This run uses the IHP SG13G2 PDK with a modified .lib file. The gates' delay, capacitance and power values were changed, so the results differ from those of the original IHP SG13G2. The other PDK files (.lef, .gds, wire RC) are unchanged.

`src/rtl/wb_pkg.sv`:
```
// Shared types and constants for the register-file write-back arbiter.
package wb_pkg;

    localparam int unsigned WB_DEPTH_DEFAULT = 4;
    localparam int unsigned REG_ADDR_W       = 5;
    localparam int unsigned DATA_W           = 32;
    localparam int unsigned NUM_REGS         = 2 ** REG_ADDR_W;

    typedef struct packed {
        logic                  live;
        logic [REG_ADDR_W-1:0] rd;
        logic [DATA_W-1:0]     data;
    } wb_entry_t;

endpackage

```
`src/rtl/wb_queue.sv`:
```
// FIFO of deferred multdiv results with per-entry kill on a newer pipeline write,
// plus the per-register pending vector derived from live entries.
module wb_queue
    import wb_pkg::*;
#(
    parameter int unsigned Depth = WB_DEPTH_DEFAULT
) (
    input  logic                  clock,
    input  logic                  ctrl_reset_n,
    input  logic                  enq_i,
    input  logic [REG_ADDR_W-1:0] enq_rd_i,
    input  logic [DATA_W-1:0]     enq_data_i,
    input  logic                  deq_i,
    input  logic                  squash_i,
    input  logic [REG_ADDR_W-1:0] squash_rd_i,
    output wb_entry_t             head_o,
    output logic                  empty_o,
    output logic                  full_o,
    output logic [NUM_REGS-1:0]   pending_o
);

    localparam int unsigned PtrW = (Depth > 1) ? $clog2(Depth) : 1;
    localparam int unsigned CntW = $clog2(Depth + 1);

    wb_entry_t       mem_q [Depth];
    wb_entry_t       mem_d [Depth];
    logic [PtrW-1:0] rptr_q, rptr_d;
    logic [PtrW-1:0] wptr_q, wptr_d;
    logic [CntW-1:0] count_q, count_d;

    assign empty_o = (count_q == '0);
    assign full_o  = (count_q == CntW'(Depth));
    assign head_o  = mem_q[rptr_q];

    always_comb begin
        mem_d   = mem_q;
        rptr_d  = rptr_q;
        wptr_d  = wptr_q;
        count_d = count_q;

        for (int i = 0; i < Depth; i++) begin
            if (squash_i && (mem_q[i].rd == squash_rd_i)) begin
                mem_d[i].live = 1'b0;
            end
        end

        // Popped slots are marked dead so they drop out of the pending vector.
        if (deq_i) begin
            mem_d[rptr_q].live = 1'b0;
            rptr_d             = rptr_q + PtrW'(1);
        end

        if (enq_i) begin
            mem_d[wptr_q] = wb_entry_t'{
                live: !(squash_i && (squash_rd_i == enq_rd_i)),
                rd:   enq_rd_i,
                data: enq_data_i
            };
            wptr_d = wptr_q + PtrW'(1);
        end

        unique case ({enq_i, deq_i})
            2'b10:   count_d = count_q + CntW'(1);
            2'b01:   count_d = count_q - CntW'(1);
            default: count_d = count_q;
        endcase
    end

    always_ff @(posedge clock or negedge ctrl_reset_n) begin
        if (!ctrl_reset_n) begin
            for (int i = 0; i < Depth; i++) begin
                mem_q[i] <= '0;
            end
            rptr_q  <= '0;
            wptr_q  <= '0;
            count_q <= '0;
        end else begin
            mem_q   <= mem_d;
            rptr_q  <= rptr_d;
            wptr_q  <= wptr_d;
            count_q <= count_d;
        end
    end

    always_comb begin
        pending_o = '0;
        for (int i = 0; i < Depth; i++) begin
            if (mem_q[i].live) begin
                pending_o[mem_q[i].rd] = 1'b1;
            end
        end
        pending_o[0] = 1'b0;
    end

endmodule

```
`src/rtl/wb_arbiter.sv`:
```
// Owns the register-file write port: pipeline write-back first, then queued multdiv results.
// Optional WB_BYPASS_EN lets a multdiv result skip an empty, idle queue.
module wb_arbiter
    import wb_pkg::*;
#(
    parameter int unsigned DEPTH = WB_DEPTH_DEFAULT
) (
    input  logic                  clock,
    input  logic                  ctrl_reset_n,
    input  logic                  pipe_we,
    input  logic [REG_ADDR_W-1:0] pipe_rd,
    input  logic [DATA_W-1:0]     pipe_data,
    input  logic                  md_valid,
    input  logic [REG_ADDR_W-1:0] md_rd,
    input  logic [DATA_W-1:0]     md_data,
    output logic                  md_ready,
    output logic                  ctrl_writeEnable,
    output logic [REG_ADDR_W-1:0] ctrl_writeReg,
    output logic [DATA_W-1:0]     data_writeReg,
    output logic [NUM_REGS-1:0]   md_pending
);

    wb_entry_t             head;
    logic                  q_empty, q_full;
    logic                  md_accept, bypass, enq, deq, squash;
    logic                  we_q, we_d;
    logic [REG_ADDR_W-1:0] reg_q, reg_d;
    logic [DATA_W-1:0]     data_q, data_d;

    assign md_ready  = !q_full;
    assign md_accept = md_valid && md_ready;
    assign squash    = pipe_we && (pipe_rd != '0);
    assign deq       = !q_empty && !pipe_we;

`ifdef WB_BYPASS_EN
    assign bypass = q_empty && !pipe_we && md_accept && (md_rd != '0);
`else
    assign bypass = 1'b0;
`endif

    // Results for x0 are discarded at acceptance.
    assign enq = md_accept && (md_rd != '0) && !bypass;

    wb_queue #(
        .Depth (DEPTH)
    ) u_queue (
        .clock        (clock),
        .ctrl_reset_n (ctrl_reset_n),
        .enq_i        (enq),
        .enq_rd_i     (md_rd),
        .enq_data_i   (md_data),
        .deq_i        (deq),
        .squash_i     (squash),
        .squash_rd_i  (pipe_rd),
        .head_o       (head),
        .empty_o      (q_empty),
        .full_o       (q_full),
        .pending_o    (md_pending)
    );

    always_comb begin
        we_d   = 1'b0;
        reg_d  = reg_q;
        data_d = data_q;
        if (pipe_we) begin
            // A write to x0 still occupies the port, blocking the queue.
            if (pipe_rd != '0) begin
                we_d   = 1'b1;
                reg_d  = pipe_rd;
                data_d = pipe_data;
            end
        end else if (bypass) begin
            we_d   = 1'b1;
            reg_d  = md_rd;
            data_d = md_data;
        end else if (deq && head.live) begin
            we_d   = 1'b1;
            reg_d  = head.rd;
            data_d = head.data;
        end
    end

    always_ff @(posedge clock or negedge ctrl_reset_n) begin
        if (!ctrl_reset_n) begin
            we_q   <= 1'b0;
            reg_q  <= '0;
            data_q <= '0;
        end else begin
            we_q   <= we_d;
            reg_q  <= reg_d;
            data_q <= data_d;
        end
    end

    assign ctrl_writeEnable = we_q;
    assign ctrl_writeReg    = reg_q;
    assign data_writeReg    = data_q;

endmodule

```
`config.mk`:
```
export PLATFORM = ihp-sg13g2
export DESIGN_NAME = wb_arbiter
export DESIGN_NICKNAME = d
export VERILOG_FILES = /design/src/rtl/wb_pkg.sv /design/src/rtl/wb_queue.sv /design/src/rtl/wb_arbiter.sv
export SDC_FILE = /design/constraint.sdc
export NUM_CORES = 1
export LEC_CHECK = 0
export BUFFER_PORTS_ARGS = -buffer_cell sg13g2_buf_2
export CAP_MARGIN = 15
export CORE_ASPECT_RATIO = 1.5
export CORE_MARGIN = 20
export CORE_UTILIZATION = 40
export CTS_BUF_LIST = sg13g2_buf_2
export CTS_CLUSTER_SIZE = 8
export DETAILED_ROUTE_END_ITERATION = 6
export GPL_TIMING_DRIVEN = 0
export LIB_FILES = /design/modified/sg13g2_stdcell_typ_1p20V_25C.lib
export REMOVE_ABC_BUFFERS = 1
export SYNTH_ARGS = -nofsm -noshare
export SYNTH_HDL_FRONTEND = slang
export SYNTH_SLANG_ARGS = --single-unit
```
`constraint.sdc`:
```
create_clock -name clock -period 1.76 [get_ports clock]
set_clock_uncertainty 0.2 [all_clocks]
set_input_delay 0.088 -clock clock [delete_from_list [all_inputs] [get_ports clock]]
set_output_delay 0.088 -clock clock [all_outputs]
set_load 0.03 [all_outputs]
```
`ihp-sg13g2_excerpts/config.mk`:
```
# Some lines of ihp-sg13g2/config.mk
# The design's config.mk overrides what is set with ?=.
export DONT_USE_CELLS += \
sg13g2_lgcp_1 \
sg13g2_sighold \
sg13g2_slgcp_1 \
sg13g2_dfrbp_2
export CORE_MARGIN ?= 17.5
export PLACE_DENSITY ?= 0.65
export MIN_ROUTING_LAYER    ?= Metal2
export MAX_ROUTING_LAYER    ?= Metal5
```
`ihp-sg13g2_excerpts/tech.lef`:
```
# Some lines of ihp-sg13g2/lef/sg13g2_tech.lef
LAYER Metal1
  TYPE ROUTING ;
  DIRECTION HORIZONTAL ;
  PITCH 0.42 ;
  WIDTH 0.16 ;
END Metal1
LAYER Metal2
  TYPE ROUTING ;
  DIRECTION VERTICAL ;
  PITCH 0.48 ;
  WIDTH 0.20 ;
END Metal2
LAYER Metal3
  TYPE ROUTING ;
  DIRECTION HORIZONTAL ;
  PITCH 0.42 ;
  WIDTH 0.20 ;
END Metal3
LAYER Metal4
  TYPE ROUTING ;
  DIRECTION VERTICAL ;
  PITCH 0.48 ;
  WIDTH 0.20 ;
END Metal4
LAYER Metal5
  TYPE ROUTING ;
  DIRECTION HORIZONTAL ;
  PITCH 0.42 ;
  WIDTH 0.20 ;
END Metal5
# Some lines of ihp-sg13g2/lef/sg13g2_stdcell.lef
SITE CoreSite
  CLASS CORE ;
  SIZE 0.48 BY 3.78 ;
END CoreSite
```
`ihp-sg13g2_excerpts/setRC.tcl`:
```
# Some lines of ihp-sg13g2/setRC.tcl
# kohm/um and pF/um, for estimates until the routed wires are extracted.
set_layer_rc -layer Metal2 -resistance 2.53519E-03 -capacitance 1.69121E-04
set_layer_rc -layer Metal3 -resistance 1.54329E-03 -capacitance 1.82832E-04
set_layer_rc -layer Metal4 -resistance 6.31424E-04 -capacitance 1.66454E-04
set_layer_rc -layer Metal5 -resistance 6.84051E-04 -capacitance 8.57431E-05
set_wire_rc -signal -resistance 2.07259E-03 -capacitance 1.73072E-04
set_wire_rc -clock -resistance 2.48603E-03 -capacitance 1.44812E-04
```
`ihp-sg13g2_excerpts/modified/cells.lib`:
```
/* modified .lib (not the original values) */
/* Excerpt of the modified library that the flow read. Cells: for some kinds of gate, the type with
   the most total area after synthesis of the first run. It also covers part of the worst setup path
   after layout of the first run. Delay tables are given for some arcs of that path, cut to the rows
   and columns near its slews and loads. Of an arc's conditions, only those that set its delay on
   the path are kept. The other tables are samples, cut to their first index points. Everything else
   is left out. */
/* /design/modified/sg13g2_stdcell_typ_1p20V_25C.lib (modified) */
library (sg13g2_stdcell_typ_1p20V_25C) {
  delay_model : table_lookup;
  capacitive_load_unit (1,pf);
  leakage_power_unit : "1pW";
  time_unit : "1ns";
  voltage_unit : "1V";
  nom_voltage : 1.2;
  power_lut_template (POWER_7x7ds1) {
    variable_1 : input_transition_time;
    variable_2 : total_output_net_capacitance;
  }
  lu_table_template (TIMING_DELAY_7x7ds1) {
    variable_1 : input_net_transition;
    variable_2 : total_output_net_capacitance;
  }
  power_lut_template (passive_POWER_7x1ds1) {
    variable_1 : input_transition_time;
  }
  cell (sg13g2_a21o_2) {
    area : 14.5152;
    pin (X) {
      direction : "output";
      function : "((A1*A2)+B1)";
      max_capacitance : 0.6;
      timing () {
        related_pin : "A1";
        timing_sense : positive_unate;
        timing_type : combinational;
        when : "!B1";
        cell_fall (TIMING_DELAY_7x7ds1) {
          index_1 ("0.0186, 0.0966");
          index_2 ("0.001, 0.0468");
          values ( \
            "0.127785, 0.211648", \
            "0.161564, 0.245872" \
          );
        }
      }
    }
    pin (A1) {
      direction : "input";
      capacitance : 0.00356544;
    }
    pin (A2) {
      direction : "input";
      capacitance : 0.00355763;
    }
    pin (B1) {
      direction : "input";
      capacitance : 0.00338069;
    }
  }
  cell (sg13g2_a22oi_1) {
    area : 10.8486;
    cell_leakage_power : 148.586;
    pin (Y) {
      direction : "output";
      function : "!((A1*A2)+(B1*B2))";
      max_capacitance : 0.3;
      internal_power () {
        related_pin : "B2";
        rise_power (POWER_7x7ds1) {
          index_1 ("0.0186, 0.0966, 0.174");
          index_2 ("0.001, 0.0234");
          values ( \
            "0.0018592, 0.00203476", \
            "0.00166894, 0.0018723", \
            "0.00170659, 0.00185836" \
          );
        }
      }
    }
    pin (A1) {
      direction : "input";
      capacitance : 0.00381744;
    }
    pin (A2) {
      direction : "input";
      capacitance : 0.0038077;
    }
    pin (B1) {
      direction : "input";
      capacitance : 0.00373658;
    }
    pin (B2) {
      direction : "input";
      capacitance : 0.00370893;
    }
  }
  cell (sg13g2_and2_1) {
    area : 9.072;
    cell_leakage_power : 85.3182;
    pin (X) {
      direction : "output";
      function : "(A*B)";
      max_capacitance : 0.3;
      timing () {
        related_pin : "A";
        timing_sense : positive_unate;
        timing_type : combinational;
        cell_rise (TIMING_DELAY_7x7ds1) {
          index_1 ("0.0186, 0.0966, 0.174");
          index_2 ("0.001, 0.0234");
          values ( \
            "0.0755791, 0.153993", \
            "0.112275, 0.191799", \
            "0.136357, 0.216822" \
          );
        }
      }
    }
    pin (A) {
      direction : "input";
      capacitance : 0.00249171;
    }
    pin (B) {
      direction : "input";
      capacitance : 0.0024854;
    }
  }
  cell (sg13g2_buf_8) {
    area : 23.5872;
    cell_leakage_power : 519.518;
    pin (X) {
      direction : "output";
      function : "A";
      max_capacitance : 2.4;
      timing () {
        related_pin : "A";
        timing_sense : positive_unate;
        timing_type : combinational;
        cell_fall (TIMING_DELAY_7x7ds1) {
          index_1 ("0.0186, 0.0966");
          index_2 ("0.001, 0.1872");
          values ( \
            "0.06178, 0.126012", \
            "0.098194, 0.163612" \
          );
        }
      }
    }
    pin (A) {
      direction : "input";
      capacitance : 0.00899407;
    }
  }
  cell (sg13g2_dfrbpq_1) {
    area : 48.9888;
    cell_leakage_power : 285.889;
    pin (Q) {
      direction : "output";
      function : "IQ";
      max_capacitance : 0.3;
    }
    pin (CLK) {
      direction : "input";
      capacitance : 0.00326822;
      internal_power () {
        rise_power (passive_POWER_7x1ds1) {
          index_1 ("0.0186, 0.0966, 0.174");
          values ( \
            "0.00839557, 0.00810198, 0.00812204" \
          );
        }
      }
    }
    pin (D) {
      direction : "input";
      capacitance : 0.00167515;
    }
    pin (RESET_B) {
      direction : "input";
      capacitance : 0.00600226;
    }
    ff (IQ,IQN) {
      clear : "RESET_B'";
      clocked_on : "CLK";
      next_state : "D";
    }
  }
  cell (sg13g2_dfrbpq_2) {
    area : 50.8032;
    pin (Q) {
      direction : "output";
      function : "IQ";
      max_capacitance : 0.6;
      timing () {
        related_pin : "CLK";
        timing_sense : non_unate;
        timing_type : rising_edge;
        cell_rise (TIMING_DELAY_7x7ds1) {
          index_1 ("0.0186, 0.0966, 0.174");
          index_2 ("0.001, 0.0468");
          values ( \
            "0.115561, 0.165079", \
            "0.141469, 0.190982", \
            "0.159193, 0.208695" \
          );
        }
      }
    }
    pin (CLK) {
      direction : "input";
      capacitance : 0.00327929;
    }
    pin (D) {
      direction : "input";
      capacitance : 0.00167947;
    }
    pin (RESET_B) {
      direction : "input";
      capacitance : 0.00605425;
    }
    ff (IQ,IQN) {
      clear : "RESET_B'";
      clocked_on : "CLK";
      next_state : "D";
    }
  }
  cell (sg13g2_inv_1) {
    area : 5.4432;
    cell_leakage_power : 39.692;
    pin (Y) {
      direction : "output";
      function : "!(A)";
      max_capacitance : 0.3;
      timing () {
        related_pin : "A";
        timing_sense : negative_unate;
        timing_type : combinational;
        cell_rise (TIMING_DELAY_7x7ds1) {
          index_1 ("0.0186, 0.0966");
          index_2 ("0.001, 0.0234");
          values ( \
            "0.0146009, 0.0602768", \
            "0.0282817, 0.0904391" \
          );
        }
      }
    }
    pin (A) {
      direction : "input";
      capacitance : 0.00321154;
    }
  }
  cell (sg13g2_mux2_1) {
    area : 18.144;
    cell_leakage_power : 172.437;
    pin (X) {
      direction : "output";
      function : "(!S*A0)+(S*A1)";
      max_capacitance : 0.3;
      internal_power () {
        related_pin : "S";
        rise_power (POWER_7x7ds1) {
          index_1 ("0.0186, 0.0966, 0.174");
          index_2 ("0.001, 0.0234, 0.039");
          values ( \
            "0.00481069, 0.00501241, 0.00502698", \
            "0.00476228, 0.00495377, 0.00498472", \
            "0.00474574, 0.00489971, 0.00493235" \
          );
        }
      }
    }
    pin (A0) {
      direction : "input";
      capacitance : 0.00291958;
    }
    pin (A1) {
      direction : "input";
      capacitance : 0.00302884;
    }
    pin (S) {
      direction : "input";
      capacitance : 0.00530283;
    }
  }
  cell (sg13g2_mux4_1) {
    area : 38.1024;
    pin (X) {
      direction : "output";
      function : "(A0*(!S0*!S1))+(A1*(S0*!S1))+(A2*(!S0*S1))+(A3*(S0*S1))";
      max_capacitance : 0.3;
      timing () {
        related_pin : "S1";
        timing_sense : negative_unate;
        timing_type : combinational;
        when : "(A0 * !A2 * !S0)";
        cell_fall (TIMING_DELAY_7x7ds1) {
          index_1 ("0.0186, 0.0966");
          index_2 ("0.001, 0.0234, 0.039");
          values ( \
            "0.0817532, 0.142671, 0.172638", \
            "0.107738, 0.1677, 0.197766" \
          );
        }
      }
    }
    pin (A0) {
      direction : "input";
      capacitance : 0.00292152;
    }
    pin (A1) {
      direction : "input";
      capacitance : 0.00289773;
    }
    pin (A2) {
      direction : "input";
      capacitance : 0.0029201;
    }
    pin (A3) {
      direction : "input";
      capacitance : 0.00298495;
    }
    pin (S0) {
      direction : "input";
      capacitance : 0.00866122;
    }
    pin (S1) {
      direction : "input";
      capacitance : 0.00526895;
    }
  }
  cell (sg13g2_nand2_1) {
    area : 7.2576;
    cell_leakage_power : 69.0588;
    pin (Y) {
      direction : "output";
      function : "!(A*B)";
      max_capacitance : 0.3;
      timing () {
        related_pin : "A";
        timing_sense : negative_unate;
        timing_type : combinational;
        cell_rise (TIMING_DELAY_7x7ds1) {
          index_1 ("0.0186, 0.0966");
          index_2 ("0.001, 0.0234");
          values ( \
            "0.0279431, 0.106838", \
            "0.0537579, 0.159301" \
          );
        }
      }
    }
    pin (A) {
      direction : "input";
      capacitance : 0.00300137;
    }
    pin (B) {
      direction : "input";
      capacitance : 0.00309724;
    }
  }
  cell (sg13g2_nor2_1) {
    area : 7.2576;
    pin (Y) {
      direction : "output";
      function : "!(A+B)";
      max_capacitance : 0.3;
      timing () {
        related_pin : "B";
        timing_sense : negative_unate;
        timing_type : combinational;
        cell_rise (TIMING_DELAY_7x7ds1) {
          index_1 ("0.0186, 0.0966");
          index_2 ("0.001, 0.0234");
          values ( \
            "0.0450135, 0.213213", \
            "0.0740642, 0.258049" \
          );
        }
      }
    }
    pin (A) {
      direction : "input";
      capacitance : 0.00337515;
    }
    pin (B) {
      direction : "input";
      capacitance : 0.00324016;
    }
  }
  cell (sg13g2_nor2_2) {
    area : 10.8864;
    cell_leakage_power : 174.154;
    pin (Y) {
      direction : "output";
      function : "!(A+B)";
      max_capacitance : 0.3;
    }
    pin (A) {
      direction : "input";
      capacitance : 0.00644169;
    }
    pin (B) {
      direction : "input";
      capacitance : 0.0062208;
    }
  }
  cell (sg13g2_o21ai_1) {
    area : 9.072;
    cell_leakage_power : 122.841;
    pin (Y) {
      direction : "output";
      function : "!((A1+A2)*B1)";
      max_capacitance : 0.3;
      timing () {
        related_pin : "A1";
        timing_sense : negative_unate;
        timing_type : combinational;
        cell_rise (TIMING_DELAY_7x7ds1) {
          index_1 ("0.0186, 0.0966");
          index_2 ("0.001, 0.0234, 0.039");
          values ( \
            "0.0715204, 0.239281, 0.354153", \
            "0.102023, 0.273954, 0.389129" \
          );
        }
      }
    }
    pin (A1) {
      direction : "input";
      capacitance : 0.0028321;
    }
    pin (A2) {
      direction : "input";
      capacitance : 0.0028061;
    }
    pin (B1) {
      direction : "input";
      capacitance : 0.00269609;
    }
  }
  cell (sg13g2_tielo) {
    area : 7.2576;
    cell_leakage_power : 32.9734;
    pin (L_LO) {
      direction : "output";
      function : "0";
    }
  }
  cell (sg13g2_xor2_1) {
    area : 14.5152;
    cell_leakage_power : 131.22;
    pin (X) {
      direction : "output";
      function : "(A^B)";
      max_capacitance : 0.3;
      timing () {
        related_pin : "A";
        timing_sense : non_unate;
        timing_type : combinational;
        cell_rise (TIMING_DELAY_7x7ds1) {
          index_1 ("0.0186, 0.0966, 0.174");
          index_2 ("0.001, 0.0234, 0.039");
          values ( \
            "0.0487427, 0.158254, 0.233257", \
            "0.0724919, 0.185727, 0.260974", \
            "0.0870255, 0.208853, 0.284731" \
          );
        }
      }
    }
    pin (A) {
      direction : "input";
      capacitance : 0.00608999;
    }
    pin (B) {
      direction : "input";
      capacitance : 0.00544375;
    }
  }
}
```
# results with the modified .lib
### The excerpt's cells in the synthesized netlist of the first run

Instances and area:

| cell type | number | total area (sq um) |
|---|---|---|
| dfrbpq_1 | 197 | 9650.8 |
| mux2_1 | 144 | 2612.7 |
| mux4_1 | 38 | 1447.9 |
| a22oi_1 | 63 | 683.5 |
| buf_8 | 22 | 518.9 |
| and2_1 | 51 | 462.7 |
| nand2_1 | 43 | 312.1 |
| xor2_1 | 18 | 261.3 |
| nor2_2 | 23 | 250.4 |
| nor2_1 | 23 | 166.9 |
| o21ai_1 | 9 | 81.6 |
| inv_1 | 13 | 70.8 |
| tielo | 1 | 7.3 |
| other types (18) | 244 | 2574.6 |
| total | 889 | 19101.4 |

### Slew, load and delay along the final worst setup path of the first run

With extracted wires. A load is pins plus wire; the timer also models wire resistance, so a delay can differ from the table's value at that load.

| start of the path | value |
|---|---|
| kind | register -> register |
| clock arrival at the launching flip-flop | 0.4628 ns |

Arc by arc:

| cell type | pins | edges | wire delay to the input (ns) | slew at the input (ns) | load (pF) | arc delay (ns) | arrival at the output (ns) |
|---|---|---|---|---|---|---|---|
| dfrbpq_2 | CLK->Q | rise->rise | 0.0000 | 0.0781 | 0.0451 | 0.1821 | 0.6449 |
| buf_8 | A->X | rise->rise | 0.0010 | 0.0698 | 0.0636 | 0.1021 | 0.7480 |
| buf_4 | A->X | rise->rise | 0.0007 | 0.0442 | 0.0613 | 0.1309 | 0.8796 |
| buf_8 | A->X | rise->rise | 0.0006 | 0.0744 | 0.0746 | 0.1088 | 0.9890 |
| mux4_1 | S1->X | rise->fall | 0.0011 | 0.0495 | 0.0046 | 0.1018 | 1.0918 |
| a21o_2 | A1->X | fall->fall | 0.0000 | 0.0322 | 0.0351 | 0.1958 | 1.2877 |
| buf_8 | A->X | fall->fall | 0.0003 | 0.0878 | 0.0584 | 0.1130 | 1.4010 |
| buf_4 | A->X | fall->fall | 0.0022 | 0.0376 | 0.0549 | 0.1054 | 1.5087 |
| buf_2 | A->X | fall->fall | 0.0001 | 0.0551 | 0.0216 | 0.1038 | 1.6126 |
| buf_4 | A->X | fall->fall | 0.0002 | 0.0446 | 0.0536 | 0.1089 | 1.7217 |
| nor2_1 | B->Y | fall->rise | 0.0008 | 0.0538 | 0.0049 | 0.0885 | 1.8110 |
| a21oi_1 | B1->Y | rise->fall | 0.0000 | 0.0797 | 0.0034 | 0.0517 | 1.8628 |

| end of the path | value |
|---|---|
| data arrival time | 1.8628 ns |
| required time | 1.9313 ns |
| slack | 0.0685 ns |

# results with the modified .lib
==> results.md, run 1 <==
- Die width: 218 um
- Post-synth cell types: 31
- Area share of the largest cell type after synthesis: 0.505
- Remaining Overflow, GRT: 0
- Slew Limit Fails: 0
- DR pass1 iterations: 4
- HPWL Detailed: 32400 um
- Maximum VDD drop: 10.6 mV
- Failing checks: fanout limit
- Clock buffer depth: 3
- Hold Path Class: register to register
- Vias in the first global route: 8544
- Initial DRC Count: 445
- CTS sink count: 197
- Status: finished with violations
- WL Metal2: 24100 um
- Tap Cells: 0
- MaxCap Viol Count: 0
- Worst-Margin Slew: 0.397 ns
- Final WL: 44000 um
- Pre-CTS setup slack: -1.73 ns
- Number of inserted diodes: 0
- # port buffers: 147
- Yosys reg bits: 197
- Setup crit end kind: register
- Hold path depth: 1
- Crit share post-route: 0.961
- Setup repair after global routing missed its margin: true
- Worst EP required: 1.93 ns
- Via density: 6.54
- Leak: 999 nW
- Final Hold Vio Count: 0
- Fillers: 2626
- Global-route wire length before repair: 64100 um
- Top cells by area, synth: dfrbpq_1, mux2_1, mux4_1, a22oi_1, a21oi_1
- Synth warn: 1
- Launch point of the worst reg-to-reg path: u_queue.rptr_q[1]$_DFFE_PN0P_
- Clk root buf: buf_2
- WL Metal4: 1410 um
- Chip height: 308 um
- Sequential share of the synthesized area: 0.505
- Area growth syn-to-layout: 21.3%
- Total CTS buffers: 49
- # IOs: 149
- PnR worst setup slack: 0.0685 ns
- Initial antenna violation count: 0
- Routed via count: 8074
- Clock transition at path regs: 0.08 ns
- Startpoint types: register
- Avg Inst Size Synth: 21.5 sq um
- Antenna Violating Nets Remaining: 0
- # setup viols final: 0
- Commonest cells after routing, fill and taps aside: buf_2, dfrbpq_1, mux2_1
- WL Metal3: 18500 um
- Gr usage total: 0.0848
- # nets final: 1309
- Most common cell after layout, fill and taps aside: buf_2
- Core ar.: 47100 sq um
- R2R depth: 11
- Drc violations: 0
- Sum Neg Setup Slack: 0 ns
- Die area: 67200 sq um
- PwrDens: 662 nW/um^2
- Reg2reg setup slack: 0.07 ns
- H-tree lvl count: 5
- Post-Synthesis Cells: 889
- Layout cell share with drive strength beyond 1: 0.278
- Max-fanout violation count: 1
- Worst-Skew Late Latency: 0.46 ns
- HP Start: u_queue.count_q[2]$_DFFE_PN0P_
- Non-Filler Instances: 1234
- WP data arrival: 1.86 ns
- Slew HR: 0.842
- Reg2reg end: data_writeReg[3]$_DFFE_PN0P_
- Worst Hold Endpoint: u_queue.count_q[2]$_DFFE_PN0P_
- Critical path class: register to register
- Critical Path Fanout Max: 8
- FP Rows: 70
- Min Tclk post-route: 1.69 ns
- Cell taking the most area after synthesis: dfrbpq_1
- Drt wl/cell: 35.6 um
- Post-Place Cells: 1036
- GP Congestion: 0.542
- Initial Util: 0.405
- CTS tree: done
- Synthesized cell area: 19100 sq um
- Hold_ws: 0.0275 ns
- Pin count of the biggest net entering global routing: 17
- Fmax: 591 MHz
-- worst max-delay path, cell delays in order (launching register included) --
cell and delay (ns):
dfrbpq_2 0.18, buf_8 0.10, buf_4 0.13, buf_8 0.11
mux4_1 0.10, a21o_2 0.20, buf_8 0.11, buf_4 0.11
buf_2 0.10, buf_4 0.11, nor2_1 0.09, a21oi_1 0.05
-- stage by stage --
step,total power (W),area [sq um],utilization
floorplan,0.0114,17700,-
global placement,0.0133,19000,0.403
detailed placement,0.0132,19800,0.420
CTS,0.0151,22600,0.479
global route,0.0162,23200,0.492
finish,0.0153,23200,0.492
-- how the worst max path moves through the flow --
| stage | start | end | slack (ns) | depth (start not counted) |
|---|---|---|---|---|
| 2_1_floorplan | u_queue.count_q[0]$_DFFE_PN0P_ | u_queue.mem_q[75]$_DFF_PN0_ | -1.54 | 5 |
| 3_3_place_gp | md_rd[2] | u_queue.mem_q[73]$_DFFE_PN0P_ | -3.24 | 5 |
| 3_5_place_dp | pipe_we | data_writeReg[24]$_DFFE_PN0P_ | -1.73 | 15 |
| 4_1_cts | u_queue.mem_q[34]$_DFFE_PN0P_ | md_pending[13] | 0.00008 | 5 |
| 5_1_grt | u_queue.mem_q[113]$_DFF_PN0_ | md_pending[24] | -0.02 | 6 |
| 6_report | u_queue.rptr_q[1]$_DFFE_PN0P_ | data_writeReg[3]$_DFFE_PN0P_ | 0.07 | 11 |
-- routing by layer --
metal   share of wire  track usage  up-vias
Metal2           0.55        0.220     3858
Metal4          0.032      0.00468        0
Metal3           0.42        0.126      189
Metal1              -            -     4027
Metal5              0            0        -
-- cell usage after synthesis --
master	instances
xor2_1	18
tielo	1
nor2_2	23
nor4_2	2
a22oi_1	63
buf_16	6
buf_1	63
and3_1	12
nand4_1	9
buf_2	12
and2_1	51
a21o_1	1
xnor2_1	15
buf_4	6
mux2_1	144
buf_8	22
o21ai_1	9
nand3_1	3
nand2b_1	1
nor2_1	23
a221oi_1	1
a21oi_2	6
inv_1	13
a21oi_1	70
dfrbpq_1	197
nor3_1	18
nand3b_1	4
nand2_2	1
nand2_1	43
mux4_1	38
nor2b_1	14
-- logic make-up (layout without fill, tap and decap cells) --
kind of cell,count (synthesis),in the layout,share of synthesized area
buffers and inverters,122,467,0.0793
multiplexers,182,182,0.213
other,1,1,0.000380
flip-flops,197,197,0.505
AND/OR/NAND/NOR,204,204,0.0981
AO/OA/AOI/OAI,150,150,0.0793
XOR/XNOR,33,33,0.0251
-- final cells by class --
cell class / instances / area (sq um) / share of cell area
repair buffers: 400 / 4860 / 0.209
clock inverters: 5 / 27.2 / 0.00117
multi-input cells: 569 / 8100 / 0.349
inverters: 13 / 72.6 / 0.00313
tie cells: 1 / 7.26 / 0.000313
clock buffers: 49 / 445 / 0.0192
flip-flops and latches: 197 / 9670 / 0.417
-- report_power, final --
group	switching [W]	internal [W]
sequential	0.00105	0.00691
combinational	0.00347	0.00239
clock	0.00114	0.000391
total	0.00565	0.00969
-- state kept, by name, summed over array words and instances, names as in the netlist --
name	flops
u_queue.wptr_q	2
u_queue.rptr_q	2
u_queue.count_q	3
u_queue.mem_q	152
data_writeReg	32
ctrl_writeEnable	1
ctrl_writeReg	5
-- what timing repair did --
item | CTS | global route
hold endpoints to repair | 203 | 9
resized for setup | 91 | 58
hold buffers | 118 | 10
setup buffers | 7 | 13
setup endpoints to repair | 203 | 84
pin swaps | 3 | 23
Power figures use the tool's default switching activity.
==> inputs of run 2 (changes only) <==
--- a/config.mk
+++ b/config.mk
@@ -7,6 +7,8 @@
 export LEC_CHECK = 0
 export BUFFER_PORTS_ARGS = -buffer_cell sg13g2_buf_2
 export CAP_MARGIN = 15
+export CELL_PAD_IN_SITES_DETAIL_PLACEMENT = 1
+export CELL_PAD_IN_SITES_GLOBAL_PLACEMENT = 2
 export CORE_ASPECT_RATIO = 1.5
 export CORE_MARGIN = 20
 export CORE_UTILIZATION = 40
@@ -15,6 +17,7 @@
 export DETAILED_ROUTE_END_ITERATION = 6
 export GPL_TIMING_DRIVEN = 0
 export LIB_FILES = /design/modified/sg13g2_stdcell_typ_1p20V_25C.lib
+export PLACE_DENSITY_LB_ADDON = 0.1
 export REMOVE_ABC_BUFFERS = 1
 export SYNTH_ARGS = -nofsm -noshare
 export SYNTH_HDL_FRONTEND = slang
# results with the modified .lib
==> run 2 against run 1 <==
- the flow still finishes with violations (fanout limit)
- sequential power grew 0.8%
- die area is the same
- combinational power increased by 2%
- flip-flop and latch count stayed put
- design area barely moved
- largest cell class unchanged
- largest power group unchanged
==> results.md, run 2 (synthesis gave the netlist of run 1 again) <==
- Post-DP Area: 19800 sq um (+0.15%)
- H-tree lvl count: 5 (unchanged)
- Worst-Margin Slew: 0.451 ns (+0.0535 ns)
- Die width: 218 um (unchanged)
- Critical Path Fanout Max: 8 (unchanged)
- PwrDens: 670 nW/um^2 (+1.2%)
- # setup viols final: 0 (unchanged)
- Drt wl/cell: 39.1 um (+9.9%)
- Slew Limit Fails: 0 (unchanged)
- Max-fanout violation count: 1 (unchanged)
- Hold_ws: 0.0264 ns (-0.00107 ns)
- Antenna Violating Nets Remaining: 0 (unchanged)
- MaxCap Viol Count: 0 (unchanged)
- Gr usage total: 0.0965 (+0.0117)
- CP bufs+invs: 7 (unchanged)
- Crit share post-route: 0.955 (-0.00558)
- Worst-Skew Late Latency: 0.47 ns (about the same)
- Maximum VDD drop: 11.7 mV (+9.9%)
- Clk root buf: buf_2
- Vias in the first global route: 9040 (+5.8%)
- Critical Path, Cell by Cell: dlygate4sd3_1 -> buf_2 -> buf_1 -> buf_1 -> buf_1 -> buf_1 -> buf_1
- CTS sink count: 197 (unchanged)
- Area growth syn-to-layout: 21.4% (about the same)
- Initial DRC Count: 432 (-2.9%)
- Failing checks: fanout limit
- Chip height: 308 um (unchanged)
- Design Area, Final: 23200 sq um (about the same)
- Pin count of the biggest net entering global routing: 17 (unchanged)
- Die area: 67200 sq um (unchanged)
- WL Metal2: 27900 um (+16%)
- # port buffers: 147 (unchanged)
- Routed via count: 8311 (+2.9%)
- Setup crit end kind: asynchronous set/reset pin
- Initial Util: 0.405 (unchanged)
- Crit path max-delay family: buffers and inverters
- Slowest cell on crit path: dlygate4sd3_1
- Tap Cells: 0 (unchanged)
- Core ar.: 47100 sq um (unchanged)
- Final Hold Vio Count: 0 (unchanged)
- Reg2reg setup slack: 0.09 ns (+0.02 ns)
- Via density: 6.63 (+1.3%)
- WP data arrival: 1.80 ns (-0.06 ns)
- Slew HR: 0.820 (-0.0213)
- Global-route wire length before repair: 72700 um (+14%)
- Worst stage delay on the critical path: 0.34 ns (+0.14 ns)
- Status: finished with violations
- Non-Filler Instances: 1254 (+1.6%)
- WL Metal4: 1130 um (-20%)
- Critical path class: input pin to asynchronous set/reset pin
- Layout cell share with drive strength beyond 1: 0.286 (+0.00833)
- GP Congestion: 0.540 (-0.35%)
- Fillers: 2957 (+13%)
- Biggest register: u_queue.mem_q
- HPWL Detailed: 37100 um (+15%)
- Post-Place Cells: 1040 (+0.39%)
- Number of flip-flops in the largest register: 152 (unchanged)
- CTS tree: done
- FP Rows: 70 (unchanged)
- WL Metal3: 20000 um (+8.4%)
- DR pass1 iterations: 5 (+1)
- Remaining Overflow, GRT: 0 (unchanged)
- Most common cell after layout, fill and taps aside: buf_2
- Hold Path Class: register to register
- Final WL: 49100 um (+12%)
- Startpoint types: input pin
- Commonest cells after routing, fill and taps aside: buf_2, dfrbpq_1, mux2_1
- Critical path's most frequent cell: buf_1
- Drc violations: 0 (unchanged)
- Clock buffer depth: 3 (unchanged)
- Initial antenna violation count: 1 (+1)
- # nets final: 1329 (+1.5%)
- Number of inserted diodes: 0 (unchanged)
- Clock transition at path regs: 0.08 ns (about the same)
- Setup repair after global routing missed its margin: true
- Total CTS buffers: 49 (unchanged)
- Final Total Pwr: 0.0155 W (+1.2%)
- Fmax: 595 MHz (+0.58%)
- Leak: 944 nW (-5.6%)
- # IOs: 149 (unchanged)
- Min Tclk post-route: 1.68 ns (-0.00982 ns)
- Worst EP required: 1.88 ns (-0.05 ns)
==> run 2: cell count changes in the layout (fill, tap and decap cells not counted), moves of 4 or more <==
| cell | previous run | this run |
|---|---|---|
| buf_2 | 215 | 227 |
| buf_8 | 22 | 12 |
| dlygate4sd3_1 | 128 | 123 |
| buf_4 | 18 | 24 |
| and3_2 | 5 | 9 |
| buf_1 | 66 | 83 |
| and3_1 | 7 | 3 |
==> run 2: worst paths after layout <==
check                                                from                        endpoint  cells past startpoint
setup / recovery                             ctrl_reset_n   u_queue.mem_q[33]$_DFFE_PN0P_                      7
setup reg to reg            u_queue.rptr_q[1]$_DFFE_PN0P_    data_writeReg[7]$_DFFE_PN0P_                      9
hold / removal             u_queue.count_q[1]$_DFFE_PN0P_  u_queue.count_q[1]$_DFFE_PN0P_                      1
max in group clock          u_queue.rptr_q[1]$_DFFE_PN0P_    data_writeReg[7]$_DFFE_PN0P_                      9
hold reg to reg            u_queue.count_q[1]$_DFFE_PN0P_  u_queue.count_q[1]$_DFFE_PN0P_                      1
min in group asynchronous                    ctrl_reset_n   u_queue.rptr_q[1]$_DFFE_PN0P_                      3
==> run 2: what timing repair did <==
action | 4_1_cts | 5_1_grt
hold endpoints to repair | 195 | 3
hold buffers | 121 | 2
resized for setup | 77 | 67
setup buffers | 7 | 33
gates cloned | 0 | 0
endpoints found under the setup margin | 195 | 141
pin swaps | 3 | 26
==> run 2: layout make-up <==
| class | count | area (sq um) | area share |
|---|---|---|---|
| sequential | 197 | 9670 | 0.417 |
| multi-input combinational | 569 | 8110 | 0.350 |
| timing repair buffer | 420 | 4860 | 0.209 |
| clock buffer | 49 | 445 | 0.0192 |
| inverter | 13 | 70.8 | 0.00305 |
| clock inverter | 5 | 27.2 | 0.00117 |
| tie | 1 | 7.26 | 0.000313 |
==> run 2: routing by layer <==
layer,vias up,part of all wire,track usage
Metal4,2,0.023,0.000198
Metal5,-,0.00029,0
Metal3,185,0.41,0.138
Metal2,4053,0.57,0.262
Metal1,4071,-,-
==> run 2: per-stage QoR <==
step / TNS (ns) / util / worst slack (ns)
4_1_cts: 0 / 0.480 / 0.000680
2_1_floorplan: -207.77 / - / -1.54
5_1_grt: -0.641 / 0.492 / -0.0503
3_5_place_dp: -74.46 / 0.420 / -1.18
3_3_place_gp: -695.44 / 0.403 / -3.34
6_report: 0 / 0.492 / 0.0783
==> run 2: where the power goes <==
group	total [W]	switching [W]	internal (W)
clock	0.00152	0.00113	0.000391
sequential	0.00802	0.00111	0.00692
combinational	0.00598	0.00362	0.00236
==> inputs of run 3 (changes only) <==
--- a/config.mk
+++ b/config.mk
@@ -12,7 +12,7 @@
 export CORE_ASPECT_RATIO = 1.5
 export CORE_MARGIN = 20
 export CORE_UTILIZATION = 40
-export CTS_BUF_LIST = sg13g2_buf_2
+export CTS_BUF_LIST = sg13g2_buf_4 sg13g2_buf_8 sg13g2_buf_16
 export CTS_CLUSTER_SIZE = 8
 export DETAILED_ROUTE_END_ITERATION = 6
 export GPL_TIMING_DRIVEN = 0
# results with the modified .lib
==> run 3 against run 2 <==
- the flow still finishes with violations (fanout limit)
- total power grew 10%
- die area is the same
- worst hold slack lost 0.012 ns
- combinational power shrank 4.5%
- critical endpoint is now md_pending[30]
- largest cell class unchanged
==> results.md, run 3 (synthesis gave the netlist of run 1 again) <==
- # nets final: 1255 (-5.6%)
- Die area: 67200 sq um (unchanged)
- H-tree lvl count: 5 (unchanged)
- Clock transition at path regs: 0.03 ns (-0.05 ns)
- Startpoint types: register
- Antenna Violating Nets Remaining: 0 (unchanged)
- Post-DP Area: 19800 sq um (unchanged)
- Clk root buf: buf_8
- Setup crit end kind: output pin
- Die width: 218 um (unchanged)
- HPWL Detailed: 37100 um (unchanged)
- Routed via count: 8056 (-3.1%)
- Fillers: 2912 (-1.5%)
- Remaining Overflow, GRT: 0 (unchanged)
- MaxCap Viol Count: 0 (unchanged)
- Layout cell share with drive strength beyond 1: 0.266 (-0.0202)
- Setup repair after global routing missed its margin: true
- Initial DRC Count: 408 (-5.6%)
- Fmax: 596 MHz (+0.16%)
- # IOs: 149 (unchanged)
- Slew HR: 0.820 (about the same)
- Drt wl/cell: 41.1 um (+4.9%)
- Critical path class: register to output pin
- Initial Util: 0.405 (unchanged)
- Failing checks: fanout limit
- Worst EP required: 1.47 ns (-0.41 ns)
- Biggest register: u_queue.mem_q
- Hold Path Class: register to register
- Chip height: 308 um (unchanged)
- Area growth syn-to-layout: 21.0%
- FP Rows: 70 (unchanged)
- Post-Place Cells: 1040 (unchanged)
- Clock buffer depth: 3 (unchanged)
- Initial antenna violation count: 0 (-1)
- Worst-Margin Slew: 0.451 ns (+0.000541 ns)
- Final WL: 48500 um (-1.3%)
- Total CTS buffers: 49 (unchanged)
- Maximum VDD drop: 7.54 mV (-35%)
- Hold path depth: 1 (unchanged)
- Pin count of the biggest net entering global routing: 17 (unchanged)
- Status: finished with violations
- Leak: 959 nW (+1.6%)
- Non-Filler Instances: 1180 (-5.9%)
- CTS sink count: 197 (unchanged)
- Gr usage total: 0.0960 (-0.000475)
- WP data arrival: 1.39 ns (-0.41 ns)
- Crit share post-route: 0.954 (-0.00154)
- Flip-flop and latch area: 9650 sq um (-0.24%)
- Max-fanout violation count: 1 (unchanged)
- DR pass1 iterations: 4 (-1)
- Most common cell after layout, fill and taps aside: dfrbpq_1
- Commonest cells after routing, fill and taps aside: dfrbpq_1, buf_2, mux2_1
- Drc violations: 0 (unchanged)
- GP Congestion: 0.540 (unchanged)
- Core ar.: 47100 sq um (unchanged)
- Global-route wire length before repair: 72300 um (-0.63%)
- Critical Path Fanout Max: 8 (unchanged)
- Sum Neg Setup Slack: 0 ns (unchanged)
- Vias in the first global route: 8949 (-1.0%)
- Slew Limit Fails: 0 (unchanged)
- # setup viols final: 0 (unchanged)
- Via density: 6.83 (+3.0%)
- Tap Cells: 0 (unchanged)
- Number of flip-flops in the largest register: 152 (unchanged)
- # port buffers: 147 (unchanged)
- Design Area, Final: 23100 sq um (-0.30%)
- PwrDens: 741 nW/um^2 (+11%)
- Worst-Skew Late Latency: 0.37 ns (-0.10 ns)
- R2R depth: 9 (unchanged)
- CTS tree: done
- Final Hold Vio Count: 0 (unchanged)
- Area of the multi-input gates: 8070 sq um (-0.45%)
- Number of inserted diodes: 0 (unchanged)
- Min Tclk post-route: 1.68 ns (-0.00271 ns)
==> run 3: final timing paths <==
| check | slack, ns | endpoint | startpoint |
|---|---|---|---|
| worst min-delay path | 0.01 | u_queue.count_q[1]$_DFFE_PN0P_ | u_queue.count_q[1]$_DFFE_PN0P_ |
| worst min register to register | 0.01 | u_queue.count_q[1]$_DFFE_PN0P_ | u_queue.count_q[1]$_DFFE_PN0P_ |
| worst max-delay path | 0.08 | md_pending[30] | u_queue.mem_q[34]$_DFFE_PN0P_ |
| min in group asynchronous | 0.14 | u_queue.mem_q[34]$_DFFE_PN0P_ | ctrl_reset_n |
| worst max register to register | 0.09 | data_writeReg[2]$_DFFE_PN0P_ | u_queue.rptr_q[0]$_DFFE_PN0P_ |
| max in group asynchronous | 0.39 | u_queue.mem_q[33]$_DFFE_PN0P_ | ctrl_reset_n |
==> run 3: cell type report <==
cell class / count / share of cell area
sequential: 197 / 0.417
inverter: 13 / 0.00306
timing repair buffer: 346 / 0.164
clock inverter: 5 / 0.00118
tie: 1 / 0.000314
multi-input combinational: 569 / 0.349
clock buffer: 49 / 0.0651
==> run 3: power breakdown <==
part,switching [W],internal [W]
Clock,0.00148,0.00187
Combinational,0.00354,0.00217
Sequential,0.00111,0.00696
Total,0.00613,0.0110
==> run 3: critical path: stages (launching register included) <==
cell and delay (ns):
dfrbpq_1 0.16, buf_1 0.26, and3_1 0.28, a22oi_1 0.10, nand2_1 0.09, buf_2 0.13
==> run 3: layer usage <==
layer | GRT usage | share of wire | vias up | routed length (um)
Metal2 | 0.256 | 0.57 | 3980 | 27400
Metal4 | 0.00263 | 0.022 | 0 | 1050
Metal5 | 0 | 0 | - | 0
Metal1 | - | - | 3939 | -
Metal3 | 0.139 | 0.41 | 137 | 20000
==> run 3: per-stage QoR <==
step	power, W	setup WS [ns]	utilization	hold WS, ns
global placement	0.0134	-3.34	0.403	0.00489
CTS	0.0171	0.00310	0.484	0.00121
global route	0.0181	-0.0118	0.491	0.0185
floorplan	0.0114	-1.54	-	-0.0451
finish	0.0171	0.0811	0.491	0.0147
detailed placement	0.0135	-1.18	0.420	0.00893
==> run 3: timing repair <==
action,4_1_cts,5_1_grt
setup buffers,2,8
setup endpoints to repair,189,159
hold buffers,79,0
hold endpoints to repair,193,0
pin swaps,2,7
gates resized for setup,55,47
